[config.mk]
export PLATFORM = ihp-sg13g2
export DESIGN_NAME = instruction_loader_flat
export DESIGN_NICKNAME = d
export VERILOG_FILES = /design/src/rtl/instruction_loader_if.sv /design/src/rtl/instruction_loader.sv /design/src/flat_wrapper.sv
export SDC_FILE = /design/constraint.sdc
export NUM_CORES = 1
export LEC_CHECK = 0
export ABC_CLOCK_PERIOD_IN_PS = 1100
export BUFFER_PORTS_ARGS = -buffer_cell sg13g2_buf_2
export CORE_MARGIN = 24
export CORE_UTILIZATION = 48
export CTS_CLUSTER_SIZE = 8
export DETAILED_ROUTE_END_ITERATION = 6
export PLACE_DENSITY = 0.85
export REMOVE_ABC_BUFFERS = 1
export SKIP_CTS_REPAIR_TIMING = 1
export SLEW_MARGIN = 0
export SYNTH_ARGS = -nofsm -noshare
export SYNTH_HDL_FRONTEND = slang
export SYNTH_SLANG_ARGS = --single-unit
export TNS_END_PERCENT = 5
[constraint.sdc]
create_clock -name CLK -period 1.1 [get_ports CLK]
set_input_delay 0.055 -clock CLK [delete_from_list [all_inputs] [get_ports CLK]]
set_output_delay 0.055 -clock CLK [all_outputs]
set_load 0.01 [all_outputs]
[src/rtl/instruction_loader_if.sv]
// Host-to-loader word handshake plus the loader's byte write port and status.
// The loader (slave) drives the memory port and status; the host (master) supplies words.
interface instruction_loader_if #(
  parameter int ADDR_W = 8
);
  logic              Start;
  logic [31:0]       WordIn;
  logic              WordValid;
  logic              LastWord;
  logic              WordReady;
  logic              MemWE;
  logic [ADDR_W-1:0] MemAddr;
  logic [7:0]        MemByte;
  logic              Busy;
  logic              Done;
  logic              Overflow;
  logic [7:0]        Checksum;

  modport master (
    output Start, WordIn, WordValid, LastWord,
    input  WordReady, MemWE, MemAddr, MemByte, Busy, Done, Overflow, Checksum
  );

  modport slave (
    input  Start, WordIn, WordValid, LastWord,
    output WordReady, MemWE, MemAddr, MemByte, Busy, Done, Overflow, Checksum
  );
endinterface

[src/rtl/instruction_loader.sv]
// Serialises 32-bit instruction words into four big-endian byte writes (MSB first).
// Optional running byte checksum is built only when LOADER_CHECKSUM_EN is defined.
module instruction_loader #(
  parameter int ADDR_W      = 8,
  parameter int DEPTH_BYTES = 256,
  parameter int START_ADDR  = 0
) (
  input  logic                 CLK,
  input  logic                 Reset,
  instruction_loader_if.slave  bus
);

  typedef enum logic [1:0] {
    S_IDLE,
    S_ACCEPT,
    S_WRITE,
    S_DONE
  } state_t;

  // One extra bit so base+3 at the top of memory cannot alias to a low address.
  localparam logic [ADDR_W:0] LP_START     = (ADDR_W+1)'(START_ADDR);
  localparam logic [ADDR_W:0] LP_LAST_ADDR = (ADDR_W+1)'(DEPTH_BYTES - 1);
  localparam logic [ADDR_W:0] LP_THREE     = (ADDR_W+1)'(3);
  localparam logic [ADDR_W:0] LP_FOUR      = (ADDR_W+1)'(4);

  state_t            r_state;
  state_t            w_next_state;
  logic [ADDR_W:0]   r_base;
  logic [31:0]       r_word;
  logic              r_last;
  logic [1:0]        r_beat;
  logic              r_overflow;
  logic              w_start_ok;
  logic              w_fits;
  logic [7:0]        w_byte;
  logic [ADDR_W-1:0] w_addr;

  assign w_start_ok = ((r_state == S_IDLE) || (r_state == S_DONE)) && bus.Start;
  assign w_fits     = (r_base + LP_THREE) <= LP_LAST_ADDR;

  // NOTE: every signal written in always_comb gets a default first, so no latch is inferred.
  always_comb begin
    w_next_state = r_state;
    unique case (r_state)
      S_IDLE, S_DONE: if (bus.Start) w_next_state = S_ACCEPT;
      S_ACCEPT:       if (bus.WordValid) w_next_state = w_fits ? S_WRITE : S_DONE;
      S_WRITE:        if (r_beat == 2'd3) w_next_state = r_last ? S_DONE : S_ACCEPT;
      default:        w_next_state = S_IDLE;
    endcase
  end

  // NOTE: sequential state uses non-blocking assignments so all registers update together.
  always_ff @(posedge CLK or posedge Reset) begin
    if (Reset) begin
      r_state    <= S_IDLE;
      r_base     <= '0;
      r_word     <= '0;
      r_last     <= 1'b0;
      r_beat     <= '0;
      r_overflow <= 1'b0;
    end else begin
      r_state <= w_next_state;
      unique case (r_state)
        S_IDLE, S_DONE: begin
          if (bus.Start) begin
            r_base     <= LP_START;
            r_overflow <= 1'b0;
          end
        end
        S_ACCEPT: begin
          if (bus.WordValid) begin
            if (w_fits) begin
              r_word <= bus.WordIn;
              r_last <= bus.LastWord;
              r_beat <= 2'd0;
            end else begin
              r_overflow <= 1'b1;
            end
          end
        end
        S_WRITE: begin
          r_beat <= r_beat + 2'd1;
          if (r_beat == 2'd3) r_base <= r_base + LP_FOUR;
        end
        default: ;
      endcase
    end
  end

  // Address and data are forced to zero outside WRITE so the port is quiet when idle.
  always_comb begin
    w_byte = 8'h00;
    w_addr = '0;
    if (r_state == S_WRITE) begin
      w_addr = r_base[ADDR_W-1:0] + ADDR_W'(r_beat);
      unique case (r_beat)
        2'd0:    w_byte = r_word[31:24];
        2'd1:    w_byte = r_word[23:16];
        2'd2:    w_byte = r_word[15:8];
        default: w_byte = r_word[7:0];
      endcase
    end
  end

`ifdef LOADER_CHECKSUM_EN
  logic [7:0] r_checksum;

  always_ff @(posedge CLK or posedge Reset) begin
    if (Reset) begin
      r_checksum <= 8'h00;
    end else if (w_start_ok) begin
      r_checksum <= 8'h00;
    end else if (r_state == S_WRITE) begin
      r_checksum <= r_checksum + w_byte;
    end
  end

  assign bus.Checksum = r_checksum;
`else
  assign bus.Checksum = 8'h00;
`endif

  assign bus.WordReady = (r_state == S_ACCEPT);
  assign bus.Busy      = (r_state == S_ACCEPT) || (r_state == S_WRITE);
  assign bus.MemWE     = (r_state == S_WRITE);
  assign bus.MemAddr   = w_addr;
  assign bus.MemByte   = w_byte;
  assign bus.Done      = (r_state == S_DONE);
  assign bus.Overflow  = r_overflow;

endmodule

[src/flat_wrapper.sv]
// flat-port wrapper written by rule: the top's interface ports become plain ports
module instruction_loader_flat 
#(
  parameter int ADDR_W      = 8,
  parameter int DEPTH_BYTES = 256,
  parameter int START_ADDR  = 0
)
  (CLK, Reset, bus_Start, bus_WordIn, bus_WordValid, bus_LastWord, bus_WordReady, bus_MemWE, bus_MemAddr, bus_MemByte, bus_Busy, bus_Done, bus_Overflow, bus_Checksum);
  instruction_loader_if #(.ADDR_W(ADDR_W)) bus_i ();
  input  logic CLK;
  input  logic Reset;
  input wire logic [$bits(bus_i.Start)-1:0] bus_Start;
  input wire logic [$bits(bus_i.WordIn)-1:0] bus_WordIn;
  input wire logic [$bits(bus_i.WordValid)-1:0] bus_WordValid;
  input wire logic [$bits(bus_i.LastWord)-1:0] bus_LastWord;
  output wire logic [$bits(bus_i.WordReady)-1:0] bus_WordReady;
  output wire logic [$bits(bus_i.MemWE)-1:0] bus_MemWE;
  output wire logic [$bits(bus_i.MemAddr)-1:0] bus_MemAddr;
  output wire logic [$bits(bus_i.MemByte)-1:0] bus_MemByte;
  output wire logic [$bits(bus_i.Busy)-1:0] bus_Busy;
  output wire logic [$bits(bus_i.Done)-1:0] bus_Done;
  output wire logic [$bits(bus_i.Overflow)-1:0] bus_Overflow;
  output wire logic [$bits(bus_i.Checksum)-1:0] bus_Checksum;
  assign bus_i.Start = bus_Start;
  assign bus_i.WordIn = bus_WordIn;
  assign bus_i.WordValid = bus_WordValid;
  assign bus_i.LastWord = bus_LastWord;
  assign bus_WordReady = bus_i.WordReady;
  assign bus_MemWE = bus_i.MemWE;
  assign bus_MemAddr = bus_i.MemAddr;
  assign bus_MemByte = bus_i.MemByte;
  assign bus_Busy = bus_i.Busy;
  assign bus_Done = bus_i.Done;
  assign bus_Overflow = bus_i.Overflow;
  assign bus_Checksum = bus_i.Checksum;
  instruction_loader #(.ADDR_W(ADDR_W), .DEPTH_BYTES(DEPTH_BYTES), .START_ADDR(START_ADDR)) u_core (.CLK(CLK), .Reset(Reset), .bus(bus_i));
endmodule
==> parameters.txt, run 1 <==
Parameter                              Value

Run status
  Result of the run ... complete, no violations

Worst setup path
  Worst stage delay on the critical path ... around 0.22 ns
  Endpoint class of the critical path ... flip-flop
  Category of the worst setup path launch point ... flip-flop
  Largest fanout on the critical path ... 8
  Setup slack of the most critical reg-to-reg path ... roughly 0.049 ns
  Worst path cell trace ... nand2b_2 -> inv_2 -> and2_1 -> buf_8 -> buf_2 -> mux2_1
  Slowest library cell on the worst path ... sg13g2_dfrbpq_2
  Crit path kind ... reg2reg
  Signal arrival time at the worst endpoint ... about 1.2 ns
  Data required time at the worst endpoint ... ~1.2 ns

STA
  Setup TNS ... 0 ns
  Max-fanout violation count ... 0
  Worst slew margin relative to its limit ... 90.7%
  Final worst-path cycle share ... 95.6%
  Worst hold slack ... between 0.02 and 0.025 ns
  Fin Clk Skew ... 0.00486 ns
  Final hold viol count ... 0
  Number of pins exceeding their max-slew limit in the final report ... 0
  Total of endpoints with negative setup slack in the final report ... 0
  Setup repair after global routing missed its margin ... true
  Transition time at the pin with the least slew margin ... approximately 0.23 ns
  Maximum clock frequency ... 0.951 GHz
  Shortest period the worst path allows ... 1.05 ns
  Worst-case setup margin in the final layout ... 0.0488 ns

Power and ir drop
  Power per Cell Area ... 1220 nW/µm²
  Largest voltage drop on the vdd net ... slightly above 10 mV
  Leakage power summed over all cells ... 223 nW

CTS
  Total number of H-tree levels ... 3
  CTS tree ... done
  Longest Clk Path Bufs ... 2
  CTS buffer count ... 9
  Clock latency at the later pin of the worst-skew pair ... roughly 0.22 ns
  CTS sink cnt ... between 40 and 50
  Clock transition at the registers of the reported paths ... 0.05 ns
  Root Buffer ... sg13g2_buf_4

Drt
  1st-iter DRT viols ... between 70 and 80
  WL per Instance ... about 28 µm
  Total length of routed wires ... approximately 7.7 mm
  Detailed Routing Iterations Pass 1 ... 4
  Number of routed nets with antenna violations ... 0
  Vias per std cell ... 5.60
  Remaining DRCs ... 0
  Vias ... between 1.5k and 2k

Place
  Final Wtd Congestion ... approximately 0.5
  Detailed-placement wirelength estimate ... around 6.2 mm
  Setup slack at placement ... ~0.038 ns
  Number of port buffers ... 57

Finish
  Commonest non-fill, non-tap cells in the layout ... sg13g2_buf_2, sg13g2_dfrbpq_1, sg13g2_mux2_1
  Area overhead of the layout relative to synthesis ... 21.5%
  Post-layout nets ... 306
  Ant. Diodes ... 0
  Share of cells above drive strength 1 ... 33.7%
  Most common cell after layout, fill and taps aside ... sg13g2_buf_2

Run
  Number of violations of the max-capacitance limit ... 0

Logic synthesis
  Post-Syn Area ... just over 4000 µm²
  Number of synthesized register bits ... between 40 and 50
  Synth warnings ... 1
  Most frequently used flop master after synthesis ... sg13g2_dfrbpq_1
  Number of unique standard cell types used by synthesis ... 27
  Mean post-synth cell area ... 22.2 µm²
  Proportion of synthesized chip area in sequential cells ... between 50% and 60%
  Cell count after synthesis ... between 150 and 200

Floorplanning
  Die span in x ... around 140 µm
  Die area ... approximately 20000 µm²
  Tap Count ... 0
  Die Height ... between 100 and 150 µm
  Effective utilization at floorplan ... about half
  Boundary Pins ... 66
  Area inside the core boundary ... around 8000 µm²
  Standard-cell row count ... 23

Hold path
  Hold crit path type ... in2reg

Global route
  Antenna violations before repair ... 0
  Maximum number of pins on one net before global-route repair ... 9
  First-pass GRT wire length ... around 12 mm
  Overflow after GRT ... 0
  Via count of the first global-routing pass ... about 1.7k
  GRT Resource Usage Total ... around 5.5%
==> cell usage after synthesis (4+ instances only) <==
| cell | instances | area share (%) |
|---|---|---|
| sg13g2_a21oi_1 | 7 | 1.6 |
| sg13g2_and2_1 | 18 | 4.0 |
| sg13g2_buf_1 | 10 | 1.8 |
| sg13g2_buf_8 | 5 | 2.9 |
| sg13g2_dfrbpq_1 | 45 | 54 |
| sg13g2_inv_1 | 7 | 0.94 |
| sg13g2_mux2_1 | 33 | 15 |
| sg13g2_mux4_1 | 8 | 7.5 |
| sg13g2_nand2_1 | 8 | 1.4 |
| sg13g2_nand3_1 | 4 | 0.90 |
| sg13g2_o21ai_1 | 12 | 2.7 |
==> critical path, delay by kind of cell, from the launching register on <==
kind,cells,cell delay (ns)
buffers and inverters,3,0.28
DFF,1,0.22
muxes,1,0.19
and+or+nand+nor,2,0.25
==> cell families (layout without fill, tap and decap cells) <==
logic type / count (synthesis) / in the layout / synth area share (%)
DFF: 45 / 45 / 54.5
muxes: 41 / 41 / 22.3
AOI/OAI and AO/OA: 23 / 23 / 5.47
buffers and inverters: 26 / 107 / 6.45
and+or+nand+nor: 42 / 42 / 9.68
xor gates and xnor gates: 4 / 4 / 1.43
other: 1 / 8 / 0.179
==> power by group <==
group | internal, mW | switching [mW] | total [mW]
Combinational | 1.19 | 0.714 | 1.90
Clock | 0.309 | 0.346 | 0.655
Sequential | 3.18 | 0.281 | 3.46
Total | 4.67 | 1.34 | 6.01
==> stage by stage <==
step | power (mW) | util (%) | std cells | instance area (µm²)
after floorplan | 4.65 | - | 172 | 3890
after global placement | 5.20 | 58.4 | 255 | 4650
after detailed placement | 5.28 | 58.4 | 255 | 4650
after CTS | 5.94 | 60.2 | 267 | 4800
after global routing | 6.33 | 61.7 | 270 | 4920
final | 6.01 | 61.7 | 270 | 4920
==> final cells by class <==
class,count,area [µm²]
Clock inverter,3,16.3
Fill cell,405,3050
Inverter,9,56.2
Tie cell,8,58.1
Multi-Input combinational cell,110,1570
Timing Repair Buffer,86,871
Sequential cell,45,2210
Clock buffer,9,131
==> final timing paths <==
| kind | startpoint | endpoint | cells after the start |
|---|---|---|---|
| min reg2reg | u_core.r_base[3] | u_core.r_base[3] | 1 |
| min in group asynchronous | Reset | u_core.r_word[23] | 2 |
| max in group asynchronous | Reset | u_core.r_word[9] | 4 |
| min | bus_WordIn[0] | u_core.r_word[0] | 2 |
| max | u_core.r_state[1] | u_core.r_word[29] | 6 |
| max reg2reg | u_core.r_state[1] | u_core.r_word[29] | 6 |
==> sequential cells by signal (all words and copies together), names as in the netlist <==
register / count
u_core.r_last: 1
u_core.bus.Overflow: 1
u_core.r_base: 7
u_core.r_beat: 2
u_core.r_word: 32
u_core.r_state: 2
==> routing by layer <==
layer	track usage, %	routed length [µm]
Metal2	12.5	3870
Metal3	9.60	3740
Metal4	0	66
Metal5	0	0
(Power assumes the default switching activity.)
==> run 2, diff against run 1 <==
--- a/config.mk
+++ b/config.mk
@@ -7,7 +7,7 @@
 export LEC_CHECK = 0
 export ABC_CLOCK_PERIOD_IN_PS = 1100
 export BUFFER_PORTS_ARGS = -buffer_cell sg13g2_buf_2
-export CORE_MARGIN = 24
+export CORE_MARGIN = 25
 export CORE_UTILIZATION = 48
 export CTS_CLUSTER_SIZE = 8
 export DETAILED_ROUTE_END_ITERATION = 6
==> parameters.txt, run 2 (same netlist as run 1, synthesis figures left out) <==
Parameter                              Value

STA
  Transition time at the pin with the least slew margin ... ~0.24 ns
  Setup repair after global routing missed its margin ... true
  Total of endpoints with negative setup slack in the final report ... 0
  Fin Clk Skew ... 0.00304 ns
  Final worst-path cycle share ... between 90 and 100%
  Final hold viol count ... 0
  Max-fanout violation count ... 0
  Shortest period the worst path allows ... 1.08 ns
  Worst hold slack ... approximately 0.015 ns
  Maximum clock frequency ... ~0.92 GHz
  Worst slew margin relative to its limit ... between 90% and 100%
  Number of pins exceeding their max-slew limit in the final report ... 0

Finish
  Most common cell after layout, fill and taps aside ... sg13g2_buf_2
  Flip-flop count of the largest register after layout ... 32
  Register with the most flip-flops ... u_core.r_word
  Ant. Diodes ... 0
  Biggest regs ... u_core.r_word (32), u_core.r_base (7)
  Commonest non-fill, non-tap cells in the layout ... sg13g2_buf_2, sg13g2_dfrbpq_1, sg13g2_mux2_1
  Filler cell count ... 349
  Area overhead of the layout relative to synthesis ... 33.3%
  Post-layout nets ... 333
  Share of cells above drive strength 1 ... 30.3%

Floorplanning
  Tap Count ... 0
  Effective utilization at floorplan ... between 50% and 60%
  Die Height ... around 140 µm
  Standard-cell row count ... 23
  Boundary Pins ... 66
  Area inside the core boundary ... roughly 7900 µm²
  Die area ... approximately 20000 µm²
  Die span in x ... approximately 140 µm

Power and ir drop
  Share of power burned in registers ... a little under three fifths
  Internal power component ... around 4.8 mW
  Relative contribution of the clock network to total power ... about 11%
  Net Sw Frac ... a little under a quarter
  Switching power ... 1.42 mW
  Largest voltage drop on the vdd net ... about 5.4 mV
  Leakage power summed over all cells ... approximately 210 nW
  Proportion of power drawn by combinational gates ... ~34%
  Power per Cell Area ... about 1200 nW/µm²
  Final Power ... 6.24 mW

CTS
  CTS buffer count ... 9
  Longest Clk Path Bufs ... 2
  Total number of H-tree levels ... 3
  CTS sink cnt ... 45
  CTS tree ... done
  Root Buffer ... sg13g2_buf_4
  Clock transition at the registers of the reported paths ... 0.05 ns
  Clock latency at the later pin of the worst-skew pair ... 0.23 ns

Drt
  WL per Instance ... a little under 30 µm
  Detail Route Metal4 WL ... ~60 µm
  Remaining DRCs ... 0
  Detailed Routing Iterations Pass 1 ... 4
  Wire length on Metal2 ... about 4.4 mm
  Total length of routed wires ... just under 9 mm
  Vias per std cell ... between 5 and 6
  1st-iter DRT viols ... 98
  Number of routed nets with antenna violations ... 0
  Metal3 WL post-DR ... ~4.2 mm
  Vias ... 1680

Worst setup path
  Startpoint of the worst register-to-register path ... u_core.r_state[0]
  Crit path kind ... reg2out
  Setup slack of the most critical reg-to-reg path ... 0.07 ns
  Signal arrival time at the worst endpoint ... a little over 1 ns
  Category of the worst setup path launch point ... flip-flop
  Number of cells on the worst reg-to-reg path ... 6
  Endpoint class of the critical path ... primary output
  Data required time at the worst endpoint ... between 1 and 1.5 ns
  Terminus of the critical flop-to-flop path ... u_core.r_word[4]
  Largest fanout on the critical path ... 8

Place
  Number of port buffers ... 57
  Detailed-placement wirelength estimate ... between 6 and 7 mm
  Final Wtd Congestion ... around 0.52

Hold path
  Hold crit path type ... in2reg
  Cell depth of the worst min-delay path ... 2
  Beginning of the worst hold path ... bus_WordIn[29]
  Worst hold endpoint ... u_core.r_word[29]

Global route
  Via count of the first global-routing pass ... roughly 1.7k
  First-pass GRT wire length ... 11.9 mm
  GRT Resource Usage Total ... 5.55%
  Antenna violations before repair ... 0
  Maximum number of pins on one net before global-route repair ... 9
  Overflow after GRT ... 0

Run status
  Result of the run ... complete, no violations

Run
  Number of violations of the max-capacitance limit ... 0
-- run 2: cell type report --
| cell class | instances | area (µm²) | area share, % |
|---|---|---|---|
| flip-flops and latches | 45 | 2210 | 41.0 |
| repair buffers | 113 | 1350 | 25.0 |
| tie cells | 8 | 58.1 | 1.08 |
| inverters | 9 | 56.2 | 1.04 |
| clock inverters | 3 | 16.3 | 0.303 |
| clock buffers | 9 | 131 | 2.42 |
| multi-input cells | 110 | 1580 | 29.2 |
-- run 2: worst max path at each step --
stage	cells past startpoint	start	end	slack (ns)
after global placement	5	u_core.r_state[1]	u_core.r_word[0]	0.08
after global routing	7	u_core.r_state[0]	bus_MemAddr[4]	-0.07
after CTS	5	u_core.r_beat[0]	bus_MemByte[2]	-0.21
after floorplan	4	u_core.r_state[1]	u_core.r_last	-0.26
after detailed placement	5	u_core.r_beat[0]	bus_MemByte[2]	0.05
final	7	u_core.r_state[0]	bus_MemAddr[4]	0.02
-- run 2: layer usage --
| layer | up-vias | share of wire (%) | GRT usage, % |
|---|---|---|---|
| Metal1 | 889 | - | - |
| Metal2 | 772 | 51 | 12.7 |
| Metal3 | 19 | 48 | 9.75 |
| Metal4 | 0 | 0.69 | 0 |
| Metal5 | - | 0 | 0 |
-- run 2: power by group through the flow --
| stage | logic [mW] | clock network (mW) | registers (mW) |
|---|---|---|---|
| 2_1_floorplan | 1.21 | 0 | 3.44 |
| 3_3_place_gp | 1.79 | 0 | 3.43 |
| 6_report | 2.13 | 0.675 | 3.44 |
| 5_1_grt | 2.32 | 0.753 | 3.49 |
| 4_1_cts | 1.84 | 0.685 | 3.42 |
| 3_5_place_dp | 1.83 | 0 | 3.44 |
-- run 2: stage by stage --
stage / instances / util, % / setup WS, ns / cell area, µm² / setup TNS, ns
after CTS: 265 / 60.3 / -0.211 / 4780 / -2.24
after detailed placement: 253 / 58.4 / 0.0523 / 4630 / 0
final: 297 / 68.1 / 0.0166 / 5400 / 0
after floorplan: 172 / - / -0.264 / 3890 / -9.07
after global placement: 253 / 58.4 / 0.0829 / 4630 / 0
after global routing: 297 / 68.1 / -0.0655 / 5400 / -0.525
-- run 2: critical path: stages, from the launching register on --
cell	delay, ns
sg13g2_dfrbpq_2	0.20
sg13g2_buf_8	0.08
sg13g2_nand2b_2	0.12
sg13g2_inv_4	0.06
sg13g2_buf_16	0.08
sg13g2_buf_2	0.08
sg13g2_and2_1	0.09
sg13g2_buf_2	0.08
==> run 3, diff against run 2 <==
--- a/config.mk
+++ b/config.mk
@@ -5,13 +5,14 @@
 export SDC_FILE = /design/constraint.sdc
 export NUM_CORES = 1
 export LEC_CHECK = 0
+export ABC_AREA = 1
 export ABC_CLOCK_PERIOD_IN_PS = 1100
 export BUFFER_PORTS_ARGS = -buffer_cell sg13g2_buf_2
 export CORE_MARGIN = 25
-export CORE_UTILIZATION = 48
+export CORE_UTILIZATION = 47
 export CTS_CLUSTER_SIZE = 8
 export DETAILED_ROUTE_END_ITERATION = 6
-export PLACE_DENSITY = 0.85
+export PLACE_DENSITY = 0.84
 export REMOVE_ABC_BUFFERS = 1
 export SKIP_CTS_REPAIR_TIMING = 1
 export SLEW_MARGIN = 0
==> parameters.txt, run 3 <==
Parameter                              Value

Run status
  Result of the run ... complete, no violations

Worst setup path
  Slowest library cell on the worst path ... sg13g2_dfrbpq_2
  Cell family with most CP delay ... buffers and inverters
  Cell repeated most along the worst path ... sg13g2_buf_2
  Signal arrival time at the worst endpoint ... 1.00 ns
  Endpoint class of the critical path ... primary output
  Largest fanout on the critical path ... 8
  Data required time at the worst endpoint ... around 1.0 ns
  Worst stage delay on the critical path ... ~0.22 ns
  Crit path kind ... reg2out
  Bufs and invs on worst path ... 2
  Worst path cell trace ... nor2_2 -> buf_2 -> a22oi_1 -> a21oi_1 -> buf_2
  Category of the worst setup path launch point ... flip-flop

Floorplanning
  Area inside the core boundary ... just under 8000 µm²
  Die Height ... 142 µm
  Die span in x ... about 140 µm
  Tap Count ... 0
  Die area ... around 20000 µm²
  Effective utilization at floorplan ... about half
  Standard-cell row count ... 23
  Boundary Pins ... between 60 and 70

Finish
  Post-layout nets ... about 340
  Flip-flop count of the largest register after layout ... 32
  Most common cell after layout, fill and taps aside ... sg13g2_buf_2
  Ant. Diodes ... 0
  Share of cells above drive strength 1 ... around a third
  Biggest regs ... u_core.r_word (32), u_core.r_base (7)
  Register with the most flip-flops ... u_core.r_word
  Final design utilization ... 63.5%
  Filler cell count ... around 380
  Area overhead of the layout relative to synthesis ... 27.1%
  Commonest non-fill, non-tap cells in the layout ... sg13g2_buf_2, sg13g2_dfrbpq_1, sg13g2_mux2_1

Logic synthesis
  Post-Syn Area ... 3940 µm²
  Fraction of synthesized cell area in xor and xnor cells ... less than 1%
  Biggest area consumer among synthesized cells ... sg13g2_dfrbpq_1
  Cell count after synthesis ... approximately 200
  Mean post-synth cell area ... slightly below 20 µm²
  Dominant combinational cell family by area after synthesis ... multiplexers
  Number of synthesized register bits ... 45
  Most instantiated library cell after synthesis ... sg13g2_dfrbpq_1
  Number of unique standard cell types used by synthesis ... 23
  Top cell types by occurrence after synthesis ... sg13g2_dfrbpq_1, sg13g2_mux2_1, sg13g2_a21oi_1
  Proportion of synthesized chip area in sequential cells ... ~56%
  Area share of the leading cell type in the synthesized netlist ... 55.9%
  Largest cells by area after synthesis ... sg13g2_dfrbpq_1, sg13g2_mux2_1, sg13g2_a22oi_1, sg13g2_a21oi_1, sg13g2_nand2_1
  Most frequently used flop master after synthesis ... sg13g2_dfrbpq_1
  Area fraction in and, or, nand and nor cells after synthesis ... roughly 11%
  Synth warnings ... 1
  Mux contribution to synthesized area ... 15.2%
  Share of the synthesized area in compound gates (AO/OA/AOI/OAI) ... 9.74%

Hold path
  Hold crit path type ... in2reg

Drt
  Total length of routed wires ... 8.14 mm
  Vias ... about 1.7k
  1st-iter DRT viols ... ~110
  Number of routed nets with antenna violations ... 0
  Detailed Routing Iterations Pass 1 ... 4
  WL per Instance ... ~27 µm
  Remaining DRCs ... 0
  Vias per std cell ... around 5.6

Power and ir drop
  Largest voltage drop on the vdd net ... 8.67 mV
  Leakage power summed over all cells ... 217 nW
  Power per Cell Area ... ~1200 nW/µm²
  Final Power ... roughly 6 mW

Place
  Detailed-placement wirelength estimate ... around 6.2 mm
  Number of port buffers ... 57
  Final Wtd Congestion ... roughly 0.53

CTS
  Total number of H-tree levels ... 3
  Longest Clk Path Bufs ... 2
  Clock transition at the registers of the reported paths ... ~0.05 ns
  CTS sink cnt ... 45
  CTS tree ... done
  Clock latency at the later pin of the worst-skew pair ... around 0.22 ns
  Root Buffer ... sg13g2_buf_4
  CTS buffer count ... 9

STA
  Final worst-path cycle share ... 96.2%
  Transition time at the pin with the least slew margin ... ~0.25 ns
  Max-fanout violation count ... 0
  Number of pins exceeding their max-slew limit in the final report ... 0
  Maximum clock frequency ... 0.945 GHz
  Setup repair after global routing missed its margin ... true
  Fin Clk Skew ... 0.00395 ns
  Final hold viol count ... 0
  Shortest period the worst path allows ... approximately 1.1 ns
  Worst slew margin relative to its limit ... between 90 and 100%
  Total of endpoints with negative setup slack in the final report ... 0

Global route
  Via count of the first global-routing pass ... approximately 1.8k
  First-pass GRT wire length ... 11.5 mm
  Overflow after GRT ... 0
  GRT Resource Usage Total ... between 5 and 6%
  Maximum number of pins on one net before global-route repair ... 9
  Antenna violations before repair ... 0

Run
  Number of violations of the max-capacitance limit ... 0
[run 3: layout make-up]
type | count | area, µm² | area share, %
sequential | 45 | 2210 | 44.1
multi-input combinational | 123 | 1420 | 28.4
timing repair buffer | 97 | 1050 | 20.9
clock buffer | 9 | 131 | 2.61
inverter | 20 | 125 | 2.50
tie | 8 | 58.1 | 1.16
clock inverter | 3 | 16.3 | 0.326
[run 3: metrics by stage]
step / instance area [µm²] / instances / hold WS, ns / setup TNS, ns / worst slack (ns)
final: 5010 / 305 / 0.0216 / 0 / 0.0422
after global routing: 5010 / 305 / -0.00583 / -0.102 / -0.0461
after global placement: 4500 / 273 / 0.247 / 0 / 0.136
after floorplan: 3810 / 196 / 0.186 / -12.96 / -0.367
after detailed placement: 4500 / 273 / 0.248 / 0 / 0.110
after CTS: 4650 / 285 / 0.00238 / -0.954 / -0.127
[run 3: routing by layer]
layer	track usage [%]	vias up	wire length [µm]
Metal1	-	920	-
Metal2	12.2	763	4090
Metal3	9.44	29	3860
Metal4	0	4	154
Metal5	0	-	33
[run 3: cell families after synthesis]
kind of cell    Yosys count
simple gates             50
flops                    45
compound gates           39
buf+inv                  35
mux                      33
xor+xnor                  1
other cells               1
[run 3: power by group]
part           switching (mW)  internal [mW]
sequential              0.283           3.18
clock                   0.339          0.309
combinational           0.800          0.966
[run 3: path summary, 6_finish.rpt]
path | startpoint | endpoint | slack, ns | depth (start not counted)
max | u_core.r_beat[0] | bus_MemByte[0] | 0.04 | 5
min | bus_WordIn[2] | u_core.r_word[2] | 0.02 | 2
max reg2reg | u_core.r_state[1] | u_core.r_word[22] | 0.05 | 6
min reg2reg | u_core.bus.Overflow | u_core.bus.Overflow | 0.30 | 2
max in group asynchronous | Reset | u_core.r_word[7] | 0.59 | 4
min in group asynchronous | Reset | u_core.r_word[13] | 0.16 | 2
